$ cat src/rtl/data_ram_arbiter.sv
// Arbiter and sequencer sharing the single data RAM port between the CPU
// load/store path and the external host port, with one-cycle read latency.
module data_ram_arbiter #(
    parameter int ADDR_W     = 16,
    parameter int DATA_W     = 32,
    parameter int STARVE_MAX = 4
) (
    input  logic              clk,
    input  logic              rst,
    input  logic              cpu_req,
    input  logic              cpu_we,
    input  logic [ADDR_W-1:0] cpu_addr,
    input  logic [DATA_W-1:0] cpu_wdata,
    input  logic [2:0]        cpu_size,
    output logic              cpu_ack,
    output logic [DATA_W-1:0] cpu_rdata,
    output logic              cpu_stall,
    input  logic              ext_req,
    input  logic              ext_we,
    input  logic [ADDR_W-1:0] ext_addr,
    input  logic [DATA_W-1:0] ext_wdata,
    output logic              ext_ack,
    output logic [DATA_W-1:0] ext_rdata,
    output logic              ram_read_flag,
    output logic              ram_write_flag,
    output logic [ADDR_W-1:0] ram_addr,
    output logic [DATA_W-1:0] ram_write_data,
    output logic [2:0]        ram_write_size,
    input  logic [DATA_W-1:0] ram_read_data
);

    typedef enum logic [0:0] {
        ST_IDLE    = 1'b0,
        ST_RD_WAIT = 1'b1
    } state_e;

    localparam logic       OWNER_CPU  = 1'b0;
    localparam logic       OWNER_EXT  = 1'b1;
    localparam logic [2:0] SIZE_WORD  = 3'b010;
    localparam logic [3:0] STARVE_LIM = 4'(STARVE_MAX);

    state_e      state_q, state_d;
    logic        owner_q, owner_d;
    logic [3:0]  starve_cnt_q, starve_cnt_d;
    logic        grant_cpu_s;
    logic        grant_ext_s;

    // State, read owner and starvation counter registers
    always_ff @(posedge clk or negedge rst) begin
        if (!rst) begin
            state_q      <= ST_IDLE;
            owner_q      <= OWNER_CPU;
            starve_cnt_q <= 4'd0;
        end else begin
            state_q      <= state_d;
            owner_q      <= owner_d;
            starve_cnt_q <= starve_cnt_d;
        end
    end

    // Arbitration, RAM command issue, read return and next-state logic
    always_comb begin
        state_d        = state_q;
        owner_d        = owner_q;
        starve_cnt_d   = starve_cnt_q;
        grant_cpu_s    = 1'b0;
        grant_ext_s    = 1'b0;
        cpu_ack        = 1'b0;
        cpu_rdata      = '0;
        ext_ack        = 1'b0;
        ext_rdata      = '0;
        ram_read_flag  = 1'b0;
        ram_write_flag = 1'b0;
        ram_addr       = '0;
        ram_write_data = '0;
        ram_write_size = 3'b000;

        case (state_q)
            ST_IDLE: begin
                if (ext_req && (!cpu_req || (starve_cnt_q == STARVE_LIM))) begin
                    grant_ext_s = 1'b1;
                end else if (cpu_req) begin
                    grant_cpu_s = 1'b1;
                end else begin
                    grant_ext_s = 1'b0;
                end

                // Counter only grows while the host is actually waiting
                if (!ext_req || grant_ext_s) begin
                    starve_cnt_d = 4'd0;
                end else if (grant_cpu_s && (starve_cnt_q != 4'hF)) begin
                    starve_cnt_d = starve_cnt_q + 4'd1;
                end else begin
                    starve_cnt_d = starve_cnt_q;
                end

                if (grant_cpu_s) begin
                    ram_addr = cpu_addr;
                    if (cpu_we) begin
                        ram_write_flag = 1'b1;
                        ram_write_data = cpu_wdata;
                        ram_write_size = cpu_size;
                        cpu_ack        = 1'b1;
                    end else begin
                        ram_read_flag = 1'b1;
                        owner_d       = OWNER_CPU;
                        state_d       = ST_RD_WAIT;
                    end
                end else if (grant_ext_s) begin
                    ram_addr = ext_addr;
                    if (ext_we) begin
                        ram_write_flag = 1'b1;
                        ram_write_data = ext_wdata;
                        ram_write_size = SIZE_WORD;
                        ext_ack        = 1'b1;
                    end else begin
                        ram_read_flag = 1'b1;
                        owner_d       = OWNER_EXT;
                        state_d       = ST_RD_WAIT;
                    end
                end else begin
                    state_d = ST_IDLE;
                end
            end
            ST_RD_WAIT: begin
                if (owner_q == OWNER_EXT) begin
                    ext_ack   = 1'b1;
                    ext_rdata = ram_read_data;
                end else begin
                    cpu_ack   = 1'b1;
                    cpu_rdata = ram_read_data;
                end
                state_d = ST_IDLE;
            end
            default: begin
                state_d = ST_IDLE;
            end
        endcase

        // Outputs are forced quiet for the whole reset window, including
        // when reset lands in the middle of an outstanding read.
        if (!rst) begin
            cpu_ack        = 1'b0;
            cpu_rdata      = '0;
            ext_ack        = 1'b0;
            ext_rdata      = '0;
            ram_read_flag  = 1'b0;
            ram_write_flag = 1'b0;
            ram_addr       = '0;
            ram_write_data = '0;
            ram_write_size = 3'b000;
        end else begin
            cpu_ack = cpu_ack;
        end

        cpu_stall = cpu_req & ~cpu_ack;
    end

endmodule
$ cat config.mk
export PLATFORM = asap7
export DESIGN_NAME = data_ram_arbiter
export DESIGN_NICKNAME = d
export VERILOG_FILES = /design/src/rtl/data_ram_arbiter.sv
export SDC_FILE = /design/constraint.sdc
export NUM_CORES = 1
export LEC_CHECK = 0
export ABC_AREA = 1
export BUFFER_PORTS_ARGS = -buffer_cell BUFx2_ASAP7_75t_R
export CAP_MARGIN = 20
export CORE_MARGIN = 2.5
export CORE_UTILIZATION = 36
export CORNER = WC
export DETAILED_ROUTE_END_ITERATION = 7
export PLACE_DENSITY_LB_ADDON = 0.3
export SYNTH_ARGS = -nofsm -noshare
export SYNTH_HDL_FRONTEND = slang
export SYNTH_SLANG_ARGS = --single-unit
$ cat constraint.sdc
# times in ps, capacitances in fF
create_clock -name clk -period 500 [get_ports clk]
set_input_delay 0 -clock clk [delete_from_list [all_inputs] [get_ports clk]]
set_output_delay 0 -clock clk [all_outputs]
set_load 1 [all_outputs]
; Word level (Yosys, flattened, before mapping)
; Cells that the tools add are included.
[op_classes]
add_sub_neg = 1
n_eq_ne = 4
mux = 54
bitwise_logic = 3
n_reduce_logical = 10
[ops]
columns = operator, count
row1 = two-way mux 32 bit, 12
row2 = two-way mux 16 bit, 4
row3 = two-way mux 1 bit, 27
row4 = two-way mux 3 bit, 4
row5 = two-way mux 4 bit, 2
row6 = case mux 1 bit (2 select lines), 3
row7 = adder 4 x 1 -> 4 bit (second input constant), 1
row8 = == test 4 x 3 -> 1 bit (second input constant), 1
row9 = two-way mux 2 bit, 2
row10 = inequality test 4 bit (second input constant), 1
row11 = AND reduction 4 bit, 1
row12 = nonzero test 2 bit, 2
row13 = logical AND 1 bit, 2
row14 = logical NOT 1 bit, 2
row15 = logical OR 1 bit, 2
row16 = inequality test 2 x 1 -> 1 bit (second input constant), 1
row17 = inequality test 2 bit (second input constant), 1
row18 = NOT 1 bit, 2
row19 = AND reduction 2 bit, 1
row20 = AND 1 bit, 1
[word_totals]
regBits = 6
in_bits = 137
out_inout_bits = 120
elab_cells = 75

; Depth between registers and ports, before layout
; Gate-level depths: netlist of run 1.
[depth]
ltp_word = 10
depth_mapped = 8
mapped_depth_nobuf = 8

; Worst setup path before layout of run 1
; No wires, ideal clock.
[synth_timing]
path_kind = register to register
from = register starve_cnt_q[0]
to = register owner_q
setup_time_ps = 13.1
t_arrival_ps = 367.3
required_time_ps = 486.9
slack_ps = 119.6
path_stages_with_launch = 8
n_path_buf = 1
synth_period_minus_slack_ps = 380.4
cell_sequence = DFFASRHQNx1 AND2x4 NAND2x1 OAI21x1 INVx1 BUFx2 AND4x2 NOR2x2
[synth_via]
elab_chain_len = 7
elab_cells_between_ends = 12
classes_between = eq/ne (3) / mux (5) / reduce/logical (4)
[synth_lines]
columns = element, line
row1 = from (decl), 44  ; logic [3:0] starve_cnt_q, starve_cnt_d;
row2 = from (signal assigned), 57  ; starve_cnt_q <= starve_cnt_d;
row3 = == test 4 x 3 -> 1 bit *, 80  ; if (ext_req && (!cpu_req || (starve_cnt_q == STARVE_LIM))) begin
row4 = logical OR 1 bit *, 80
row5 = logical AND 1 bit *, 80
row6 = two-way mux 1 bit, 80
row7 = two-way mux 1 bit, 78  ; case (state_q)
row8 = "inequality test 2 x 1 -> 1 bit (no source line), or another cell as far along", -
row9 = AND reduction 4 bit (no source line), -
row10 = to (signal assigned), 56  ; owner_q <= owner_d;
row11 = to (decl), 43  ; logic owner_q, owner_d;
; Every way passes the cells marked *; elsewhere a longest branch is shown, timed or not. The select of a mux whose other input is x is not followed.
; A chain may end at the register's enable or synchronous reset.

; Worst setup path in the final report of run 1
[layout_timing]
from = register starve_cnt_q[3]
to = output ram_write_data[16]
[layout_via]
elab_chain_len = 9
elab_cells_between_ends = 11
classes_between = eq/ne (1) / mux (8) / reduce/logical (2)
[layout_lines]
columns = element, line
row1 = == test 4 x 3 -> 1 bit *, 80
row2 = logical OR 1 bit *, 80
row3 = logical AND 1 bit *, 80
row4 = two-way mux 1 bit, 80
row5 = two-way mux 1 bit, 78
row6 = two-way mux 32 bit, 109  ; end else if (grant_ext_s) begin
row7 = two-way mux 32 bit *, 97  ; if (grant_cpu_s) begin
row8 = two-way mux 32 bit *, 78
row9 = two-way mux 32 bit *, 142  ; if (!rst) begin
row10 = to (decl), 27  ; output logic [DATA_W-1:0] ram_write_data,
; Marks and branches as above.

==> summary.md, run 1 <==
| Metric | Value |
|---|---|
| Slew Limit Fails | `0` |
| Minimum clock period | `about 480 ps` |
| Slowest-stage cell, CP | `DFFASRHQNx1` |
| Final HPWL DP | `1.35 mm` |
| Nets | `641` |
| Remaining routing DRC violations | `0` |
| M2 wire length | `387 um` |
| #FFs+latches synth | `6` |
| CP Cell Sequence | `INVx1 -> NOR2x1 -> NAND2x1 -> OAI21x1 -> NOR2x2 -> BUFx3 -> AOI22x1 -> NOR2x1 -> BUFx2` |
| Clock slew at reported path FFs | `23 ps` |
| TNS Setup | `0 ps` |
| Initial Utilization | `37.1%` |
| Clock Latency Late Sink | `55 ps` |
| Cell Area, Synth | `26.5 um^2` |
| F_max | `2100 MHz` |
| Number of cell rows | `31` |
| Share of post-route cells with drive strength above 1 | `61.2%` |
| Largest net degree at the start of global routing | `75` |
| DIE HEIGHT | `13.6 um` |
| Fin crit share | `95.1%` |
| Cell taking the most area after synthesis | `AND3x1` |
| Critical path capture point type | `output pin` |
| P_leak | `651 nW` |
| Reg area | `about 2.3 um^2` |
| Antenna Nets Post-Route | `0` |
| Area of the multi-input gates | `21.4 um^2` |
| Top delay family on crit path | `buffers and inverters` |
| Critical Path Max Stage Delay | `110 ps` |
| CP arrival | `475 ps` |
| Global-route wire length before repair | `roughly 2.1 mm` |
| Worst min path class | `in -> async` |
| Final Hold Viols | `0` |
| Synth warnings | `1` |
| R2R setup slack | `118 ps` |
| Setup CP Type | `reg -> out` |
| Final setup viols | `0` |
| Root Buffer | `BUFx2` |
| Area delta synth->final | `75.3%` |
| Crit start category | `register` |
| Htree depth | `1` |
| Maximum vdd drop | `0.000608 V` |
| RSZ-0062 raised after global routing | `false` |
| Crit path top cell by count | `NOR2x1` |
| Placer Congestion | `roughly 0.57` |
| # Max-Cap Violations | `0` |
| CTS Sinks | `6` |
| Avg Inst Size Synth | `0.106 um^2` |
| Via count | `around 3600` |
| ANT cells | `0` |
| Relative slew slack | `48.4%` |
| Synth Instances | `251` |
| Drt initial violations | `139` |
| Buffers added on ports | `approximately 260` |
| M4 Routed Length | `about 380 um` |
| Die width | `13.6 um` |
| Synth cell types | `24` |
| Vias/cell | `6.30` |
| M3 Wirelength | `513 um` |
| Status | `finished clean` |
| GR Util All Layers | `a little under a tenth` |
| Fill cells | `457` |
| DR pass1 iterations | `4` |
| Final WL | `~1.5 mm` |
| Power density over the cells | `2240 mW/mm^2` |
| IO Pins | `257` |
| Remaining Overflow, GRT | `0` |
| Routed WL per cell | `2.65 um` |
| CTS tree | `done` |
| Worst-margin pin slew | `165 ps` |
| CP bufs+invs | `3` |
| Crit path max fanout | `14` |
| Core outline area | `71.4 um^2` |
| CTS Buf Count | `3` |
| Clk_skew | `between 4 and 5 ps` |
| PnR Total Power | `0.000104 W` |
| Top-area cell type share of the netlist area | `between 20 and 25%` |
| Critical Path RT | `500 ps` |
| Number of global-route vias before repair | `about 3300` |
| Post-synthesis sequential area ratio | `8.58%` |
| Dominant cells by area after synthesis | `AND3x1 (22%), AOI22x1 (18%), NOR2x1 (12%), DFFASRHQNx1 (8.6%), AO22x1 (7.9%)` |
| CTS max path bufs | `2` |
| Die ar. | `184 um^2` |
cell usage after synthesis, drive strengths merged:
| master | number |
|---|---|
| NAND2 | 5 |
| AND3 | 67 |
| BUF | 26 |
| AOI211 | 1 |
| AO22 | 16 |
| INV | 14 |
| OA21 | 4 |
| NAND3 | 1 |
| NOR2 | 42 |
| AND2 | 22 |
| AOI21 | 4 |
| AND4 | 1 |
| OAI21 | 4 |
| AOI22 | 32 |
| TIEHI | 1 |
| AO21 | 5 |
| DFFASRHQN | 6 |
flip-flops by register name, indices dropped and copies added (netlist names):
register and flops:
state_q 1, starve_cnt_q 4, owner_q 1
report_power, final:
part           switching (W)   total [W]  internal (W)
Clock             0.00000433  0.00000908    0.00000474
Combinational      0.0000410   0.0000816     0.0000400
Sequential        0.00000230   0.0000133     0.0000110
Total              0.0000476    0.000104     0.0000558
worst min-delay path, stage by stage:
cell   delay (ps)
BUFx2          19
BUFx2          24
BUFx5          67
kinds of logic after synthesis:
group	after synthesis	synth area share [%]
flip-flops	6	8.58
AND/OR/NAND/NOR	138	47.7
AO/OA/AOI/OAI	66	32.9
other	1	0.165
buffers and inverters	40	10.7
repair_timing:
action | in CTS | in global routing
hold buffers | 1 | 0
hold endpoints to repair | 6 | 0
setup buffers | 0 | 2
resized for setup | 0 | 3
setup endpoints to repair | 0 | 29
routing by layer:
layer,part of all wire (%),GRT usage [%]
M5,14,7.46
M2,26,14.7
M3,34,13.9
M7,0,0
M6,0,0
M4,25,10.5
metrics by stage:
| stage | worst slack, ps | util, % | cell area [um^2] | hold WS (ps) | std cells |
|---|---|---|---|---|---|
| after floorplan | 120 | - | 26.7 | -28.2 | 256 |
| after global placement | 71.9 | 64.4 | 46.0 | 55.7 | 558 |
| after detailed placement | 61.7 | 64.4 | 46.0 | 57.4 | 558 |
| after CTS | 1.22 | 64.8 | 46.2 | 15.8 | 562 |
| after global routing | 0.552 | 65.1 | 46.5 | 17.4 | 564 |
| final | 24.7 | 65.1 | 46.5 | 8.61 | 564 |
cell type report:
class | count | area share, %
Multi-Input combinational cell | 204 | 46.0
Timing Repair Buffer | 269 | 42.8
Sequential cell | 6 | 4.89
Tap cell | 62 | 3.89
Inverter | 14 | 1.38
Tie cell | 6 | 0.565
Clock buffer | 3 | 0.471
layout by cell type (no fill, tap or decap), types with 2 or more instances in the layout:
cell type / Yosys / routed
BUFx2: 19 / 264
AND3x1: 67 / 67
NOR2x1: 37 / 37
AOI22x1: 32 / 32
AND2x2: 20 / 20
AO22x1: 16 / 16
INVx1: 13 / 12
DFFASRHQNx1: 6 / 6
TIEHIx1: 1 / 6
NOR2x2: 5 / 5
AO21x1: 5 / 5
NAND2x1: 4 / 4
OAI21x1: 4 / 4
AOI21x1: 4 / 4
OA21x2: 4 / 4
BUFx3: 1 / 3
INVx2: 1 / 2
AND2x4: 2 / 2
BUFx4f: 5 / 2
BUFx5: 0 / 2
worst paths after layout:
kind	depth (start not counted)	from	endpoint
max in group asynchronous	3	rst	owner_q
hold reg to reg	1	starve_cnt_q[2]	starve_cnt_q[2]
min in group clk	4	ext_we	owner_q
setup reg to reg	7	starve_cnt_q[3]	owner_q
hold / removal	3	rst	starve_cnt_q[1]
setup / recovery	9	starve_cnt_q[3]	ram_write_data[16]
(Power assumes the default switching activity.)
==> inputs of run 2 (changes only) <==
--- a/config.mk
+++ b/config.mk
@@ -8,11 +8,14 @@
 export ABC_AREA = 1
 export BUFFER_PORTS_ARGS = -buffer_cell BUFx2_ASAP7_75t_R
 export CAP_MARGIN = 20
+export CELL_PAD_IN_SITES_DETAIL_PLACEMENT = 1
+export CELL_PAD_IN_SITES_GLOBAL_PLACEMENT = 1
 export CORE_MARGIN = 2.5
-export CORE_UTILIZATION = 36
+export CORE_UTILIZATION = 22
 export CORNER = WC
 export DETAILED_ROUTE_END_ITERATION = 7
 export PLACE_DENSITY_LB_ADDON = 0.3
+export REMOVE_ABC_BUFFERS = 1
 export SYNTH_ARGS = -nofsm -noshare
 export SYNTH_HDL_FRONTEND = slang
 export SYNTH_SLANG_ARGS = --single-unit
==> run 2 against run 1 <==
Net effect:
- worst setup slack lost 3.3 ps
- sequential power is essentially flat
- first-iteration DRC count up 4.3%
- final cell count increased by 4.4%
- critical path depth did not move
- register-to-register slack got worse by 6 ps
- critical path type unchanged
==> summary.md, run 2 (same netlist as run 1, synthesis figures left out) <==
| Metric | Value |
|---|---|
| Status | `finished clean (unchanged)` |
| Via count | `3606 (was 3554)` |
| Final Hold Viols | `0 (unchanged)` |
| DP Area | `46.7 um^2 (was 46.0 um^2)` |
| Top Registers | `starve_cnt_q x4, owner_q x1, state_q x1 (unchanged)` |
| Number of cell rows | `39 (was 31)` |
| CP bufs+invs | `3 (unchanged)` |
| Reg2Reg Depth | `8 (was 7)` |
| Initial Utilization | `23.1% (was 37.1%)` |
| Maximum vdd drop | `0.000592 V (was 0.000608 V)` |
| Final HPWL DP | `1.49 mm (was 1.35 mm)` |
| Critical path capture point type | `output pin (unchanged)` |
| Worst R2R End | `owner_q (unchanged)` |
| Vias/cell | `6.12 (was 6.30)` |
| # Max-Cap Violations | `0 (unchanged)` |
| RR Startpoint | `starve_cnt_q[2] (was starve_cnt_q[3])` |
| Clock Latency Late Sink | `65 ps (was 55 ps)` |
| IO Pins | `257 (unchanged)` |
| Most frequent cells in the layout | `BUFx2 (268), AND3x1 (67), NOR2x1 (37), AOI22x1 (32), AND2x2 (20) (was BUFx2 (264), AND3x1 (67), NOR2x1 (37), AOI22x1 (32), AND2x2 (20))` |
| DP Worst Slack | `70.7 ps (was 61.7 ps)` |
| PnR Total Power | `0.000109 W (was 0.000104 W)` |
| Top delay family on crit path | `simple AND/OR/NAND/NOR gates (was buffers and inverters)` |
| Htree depth | `1 (unchanged)` |
| Antenna Nets Post-Route | `0 (unchanged)` |
| Remaining Overflow, GRT | `0 (unchanged)` |
| Max reg flops | `4 (unchanged)` |
| Setup CP Type | `reg -> out (unchanged)` |
| CTS Sinks | `6 (unchanged)` |
| Clk_skew | `1.65 ps (was 4.42 ps)` |
| CP Cell Sequence | `INVx2 -> NAND2x1 -> OAI21x1 -> NAND2x2 -> NOR2x2 -> BUFx6f -> AOI22x1 -> NOR2x1 -> BUFx2 (was INVx1 -> NOR2x1 -> NAND2x1 -> OAI21x1 -> NOR2x2 -> BUFx3 -> AOI22x1 -> NOR2x1 -> BUFx2)` |
| Slew Limit Fails | `0 (unchanged)` |
| Slowest-stage cell, CP | `DFFASRHQNx1 (unchanged)` |
| Fin crit share | `95.7% (was 95.1%)` |
| Final WL | `1.68 mm (was 1.49 mm)` |
| Worst min path class | `in -> async (unchanged)` |
| Share of post-route cells with drive strength above 1 | `61.8% (was 61.2%)` |
| Crit path max fanout | `11 (was 14)` |
| Final setup margin | `21.4 ps (was 24.7 ps)` |
| Remaining routing DRC violations | `0 (unchanged)` |
| RSZ-0062 raised after global routing | `false (unchanged)` |
| Relative slew slack | `36.1% (was 48.4%)` |
| F_max | `2090 MHz (was 2100 MHz)` |
| Largest net degree at the start of global routing | `65 (was 75)` |
| Commonest non-fill, non-tap cell in the layout | `BUFx2 (unchanged)` |
| Power density over the cells | `2280 mW/mm^2 (was 2240 mW/mm^2)` |
| Critical Path RT | `500 ps (about the same)` |
| GR Util All Layers | `7.37% (was 9.17%)` |
| Number of global-route vias before repair | `3461 (was 3340)` |
| CTS Buf Count | `3 (unchanged)` |
| CTS max path bufs | `2 (unchanged)` |
| ANT cells | `0 (unchanged)` |
| Drt initial violations | `145 (was 139)` |
| Routed WL per cell | `2.84 um (was 2.65 um)` |
| Fill cells | `884 (was 457)` |
| Minimum clock period | `479 ps (was 475 ps)` |
| P_leak | `673 nW (was 651 nW)` |
| Worst-margin pin slew | `205 ps (was 165 ps)` |
| Reg with most FFs | `starve_cnt_q (unchanged)` |
| CTS tree | `done (unchanged)` |
| Final hold slack | `3.18 ps (was 8.61 ps)` |
| Die ar. | `255 um^2 (was 184 um^2)` |
| Die width | `16.0 um (was 13.6 um)` |
| Root Buffer | `BUFx4 (was BUFx2)` |
| Nets | `650 (was 641)` |
| Placer Congestion | `0.561 (was 0.575)` |
| Area delta synth->final | `80.4% (was 75.3%)` |
| DIE HEIGHT | `16.0 um (was 13.6 um)` |
| Buffers added on ports | `256 (unchanged)` |
| Placed instance count | `576 (was 558)` |
| R2R setup slack | `112 ps (was 118 ps)` |
| CP arrival | `479 ps (was 475 ps)` |
| Core outline area | `115 um^2 (was 71.4 um^2)` |
| DR pass1 iterations | `3 (was 4)` |
| Critical Path Max Stage Delay | `113 ps (was 110 ps)` |
| Crit start category | `register (unchanged)` |
| Final Instance Area | `47.8 um^2 (was 46.5 um^2)` |
| Clock slew at reported path FFs | `18 ps (was 23 ps)` |
| Finished Layout Cells | `589 (was 564)` |
| Global-route wire length before repair | `2.33 mm (was 2.07 mm)` |
| Final setup viols | `0 (unchanged)` |
==> run 2: cell count changes in the layout (fill, tap and decap cells not counted), sizes merged <==
cell | previous run | this run
BUF | 272 | 281
==> run 2: layer usage <==
metal / track usage [%] / wire (um)
M3: 10.4 / 557
M2: 11.7 / 498
M6: 0 / 0
M4: 11.5 / 481
M7: 0 / 0
M5: 3.98 / 137
==> run 2: area by class of cell <==
cell class | instances | area, um^2 | area share, %
multi-input combinational | 204 | 21.4 | 44.7
timing repair buffer | 278 | 20.7 | 43.3
sequential | 6 | 2.27 | 4.76
tap | 78 | 2.27 | 4.76
inverter | 14 | 0.642 | 1.34
clock buffer | 3 | 0.306 | 0.640
tie | 6 | 0.262 | 0.549
==> run 2: how the worst max path moves through the flow <==
stage,cells after the start,endpoint,from,slack (ps)
6_report,9,ram_write_data[2],starve_cnt_q[2],21
5_1_grt,9,ram_write_data[2],starve_cnt_q[2],3
4_1_cts,9,ram_write_data[28],starve_cnt_q[2],7
3_5_place_dp,8,ram_write_data[28],starve_cnt_q[0],71
3_3_place_gp,8,ram_write_data[22],starve_cnt_q[0],79
2_1_floorplan,4,ram_write_size[1],state_q,-48
==> run 2: metrics by stage <==
stage | setup TNS [ps] | utilization (%)
finish | 0 | 41.6
global route | 0 | 41.6
floorplan | -63.8 | -
detailed placement | 0 | 40.7
global placement | 0 | 40.7
CTS | 0 | 41.1
==> run 2: worst register-to-register path, stage delays in order, from the launching register on <==
cell,delay (ps)
DFFASRHQNx1,113
INVx2,27
NAND2x1,19
OAI21x1,41
NAND2x2,27
NOR2x2,53
NOR2x2,48
AOI21x1,32
NOR2x2,21
==> run 2: repair_timing <==
action / CTS / global route
gates cloned: 0 / 0
setup buffers: 1 / 7
gates resized for setup: 0 / 3
hold buffers: 2 / 0
hold endpoints to repair: 6 / 0
pin swaps: 0 / 2
setup endpoints to repair: 6 / 28
==> run 2: power by group <==
part | switching [W] | total (W) | internal [W] | leakage [nW]
registers | 0.00000205 | 0.0000131 | 0.0000110 | 13.1
clock network | 0.00000416 | 0.0000125 | 0.00000837 | 4.95
logic | 0.0000421 | 0.0000835 | 0.0000408 | 655
total | 0.0000483 | 0.000109 | 0.0000601 | 673
==> inputs of run 3 (changes only) <==
--- a/config.mk
+++ b/config.mk
@@ -11,7 +11,7 @@
 export CELL_PAD_IN_SITES_DETAIL_PLACEMENT = 1
 export CELL_PAD_IN_SITES_GLOBAL_PLACEMENT = 1
 export CORE_MARGIN = 2.5
-export CORE_UTILIZATION = 22
+export CORE_UTILIZATION = 20
 export CORNER = WC
 export DETAILED_ROUTE_END_ITERATION = 7
 export PLACE_DENSITY_LB_ADDON = 0.3
==> constraint.sdc (replaced) <==
# times in ps, capacitances in fF
create_clock -name clk -period 390 [get_ports clk]
set_input_delay 117 -clock clk [delete_from_list [all_inputs] [get_ports clk]]
set_output_delay 117 -clock clk [all_outputs]
set_load 1 [all_outputs]
==> run 3 against run 2 <==
Net effect:
- the run now ends with setup timing unresolved
- total power increased by 57%
- clock power rose by 30%
- first-iteration DRC count increased by 4.8%
- cell area rose by 15%
- worst setup slack worse by 190 ps
- register-to-register slack got worse by 120 ps
- critical path depth unchanged
- die area up 6.8%
- global-route usage hardly changed
==> summary.md, run 3 (same netlist as run 1, synthesis figures left out) <==
| Metric | Value |
|---|---|
| Status | `complete, but fails checks (was finished clean)` |
| Failing checks | `setup timing` |
| Top Registers | `starve_cnt_q x4, owner_q x1, state_q x1 (unchanged)` |
| Number of cell rows | `41 (was 39)` |
| Final Hold Viols | `0 (unchanged)` |
| Routed WL per cell | `2.86 um (was 2.84 um)` |
| Worst-margin pin slew | `92.5 ps (was 205 ps)` |
| Initial Utilization | `20.9% (was 23.1%)` |
| Clock Latency Late Sink | `65 ps (about the same)` |
| Htree depth | `1 (unchanged)` |
| Critical Path RT | `273 ps (was 500 ps)` |
| M2 wire length | `491 um (was 498 um)` |
| Most frequent cells in the layout | `BUFx2 (180), BUFx3 (104), AND3x1 (67), NOR2x1 (34), AOI22x1 (32) (was BUFx2 (268), AND3x1 (67), NOR2x1 (37), AOI22x1 (32), AND2x2 (20))` |
| Drt initial violations | `152 (was 145)` |
| Maximum vdd drop | `0.000729 V (was 0.000592 V)` |
| CTS tree | `done (unchanged)` |
| F_max | `around 1800 MHz` |
| CP arrival | `446 ps (was 479 ps)` |
| Core outline area | `127 um^2 (was 115 um^2)` |
| Antenna Nets Post-Route | `0 (unchanged)` |
| Via count | `3826 (was 3606)` |
| Clk_skew | `1.97 ps (was 1.65 ps)` |
| Remaining Overflow, GRT | `0 (unchanged)` |
| Reg with most FFs | `starve_cnt_q (unchanged)` |
| GR Util All Layers | `7.39% (was 7.37%)` |
| Buffers added on ports | `256 (unchanged)` |
| Share of post-route cells with drive strength above 1 | `65.3% (was 61.8%)` |
| Slew Limit Fails | `0 (unchanged)` |
| Remaining routing DRC violations | `0 (unchanged)` |
| Fin crit share | `144%` |
| Crit start category | `register (unchanged)` |
| Die ar. | `273 um^2 (was 255 um^2)` |
| DIE HEIGHT | `16.5 um (was 16.0 um)` |
| CTS Sinks | `6 (unchanged)` |
| IO Pins | `257 (unchanged)` |
| ANT cells | `0 (unchanged)` |
| Relative slew slack | `71.1% (was 36.1%)` |
| DP Worst Slack | `-105 ps (was 70.7 ps)` |
| Max reg flops | `4 (unchanged)` |
| Largest net degree at the start of global routing | `19 (was 65)` |
| Number of global-route vias before repair | `3833 (was 3461)` |
| M4 Routed Length | `488 um (was 481 um)` |
| Final setup margin | `-173 ps (was 21.4 ps)` |
| Area delta synth->final | `107% (was 80.4%)` |
| Crit path max fanout | `6 (was 11)` |
| Placer Congestion | `0.580 (was 0.561)` |
| Final WL | `1.80 mm (was 1.68 mm)` |
| TNS Setup | `-14129 ps (was 0 ps)` |
| Placed instance count | `609 (was 576)` |
| Setup CP Type | `reg -> out (unchanged)` |
| P_leak | `920 nW (was 673 nW)` |
| Finished Layout Cells | `630 (was 589)` |
| Commonest non-fill, non-tap cell in the layout | `BUFx2 (unchanged)` |
| Final HPWL DP | `1.53 mm (was 1.49 mm)` |
| Critical path capture point type | `output pin (unchanged)` |
| Nets | `687 (was 650)` |
| RSZ-0062 raised after global routing | `true (was false)` |
| Fill cells | `931 (was 884)` |
| DR pass1 iterations | `4 (was 3)` |
| Finished Core Util | `43.2% (was 41.6%)` |
| # Max-Cap Violations | `0 (unchanged)` |
| CTS max path bufs | `2 (unchanged)` |
| Final setup viols | `122 (was 0)` |
| Die width | `16.5 um (was 16.0 um)` |
| Global-route wire length before repair | `2.43 mm (was 2.33 mm)` |
| Vias/cell | `6.07 (was 6.12)` |
| CTS Buf Count | `3 (unchanged)` |
| Clock slew at reported path FFs | `18 ps (about the same)` |
| PnR Total Power | `0.000172 W (was 0.000109 W)` |
| Worst min path class | `in -> async (unchanged)` |
| Minimum clock period | `563 ps` |
| M3 Wirelength | `637 um (was 557 um)` |
| Root Buffer | `BUFx4 (unchanged)` |
| Power density over the cells | `3130 mW/mm^2 (was 2280 mW/mm^2)` |
run 3: changes by cell type in the layout (fill, tap and decap cells not counted), sizes merged:
| cell | before | now |
|---|---|---|
| BUF | 281 | 318 |
run 3: metrics by stage:
step | instance area [um^2] | hold WS (ps)
2_1_floorplan | 24.5 | 88.8
6_report | 54.8 | 81.0
3_5_place_dp | 49.7 | 122
3_3_place_gp | 49.7 | 119
5_1_grt | 54.8 | 84.5
4_1_cts | 54.0 | 81.9
run 3: timing repair:
| item | 4_1_cts | 5_1_grt |
|---|---|---|
| setup buffers | 5 | 4 |
| endpoints found under the setup margin | 120 | 122 |
| hold buffers | 0 | 0 |
| gates resized for setup | 134 | 11 |
| pin swaps | 10 | 16 |
| cloned | 7 | 2 |
run 3: area by class of cell:
class,instances,area (um^2),area share (%)
clock buffer,3,0.306,0.559
tie,6,0.262,0.479
sequential,6,2.27,4.15
tap,82,2.39,4.36
multi-input combinational,204,21.6,39.4
inverter,14,0.656,1.20
timing repair buffer,315,27.3,49.9
run 3: layer usage:
metal  part of all wire, %  global-route usage (%)
M2                      27                    11.1
M3                      35                    12.0
M4                      27                    10.2
M5                      10                    4.14
M7                       0                       0
M6                       0                       0
run 3: path summary, 6_finish.rpt:
check                                startpoint  cells after the start  slack, ps                 to
worst max-delay path            starve_cnt_q[3]                      9       -173  ram_write_size[1]
worst min-delay path                        rst                      2         81            state_q
worst max register to register  starve_cnt_q[0]                      9         -7    starve_cnt_q[0]
worst min register to register  starve_cnt_q[0]                      2        122    starve_cnt_q[0]
max in group asynchronous                   rst                      2        287    starve_cnt_q[2]
min in group clk                starve_cnt_q[0]                      2        122    starve_cnt_q[0]
run 3: worst max-delay path, stage by stage, from the launching register on:
cell	delay, ps
DFFASRHQNx1	94
BUFx3	39
NAND2x1	21
OAI21x1	25
NAND2x2	30
NOR2x2	37
BUFx6f	42
AO21x1	34
AND2x4	30
BUFx6f	24
run 3: report_power, final:
part | leakage, nW | switching [W] | total [W] | internal, W
sequential | 13.1 | 0.00000219 | 0.0000163 | 0.0000141
clock | 4.95 | 0.00000559 | 0.0000163 | 0.0000107
combinational | 902 | 0.0000632 | 0.000139 | 0.0000751
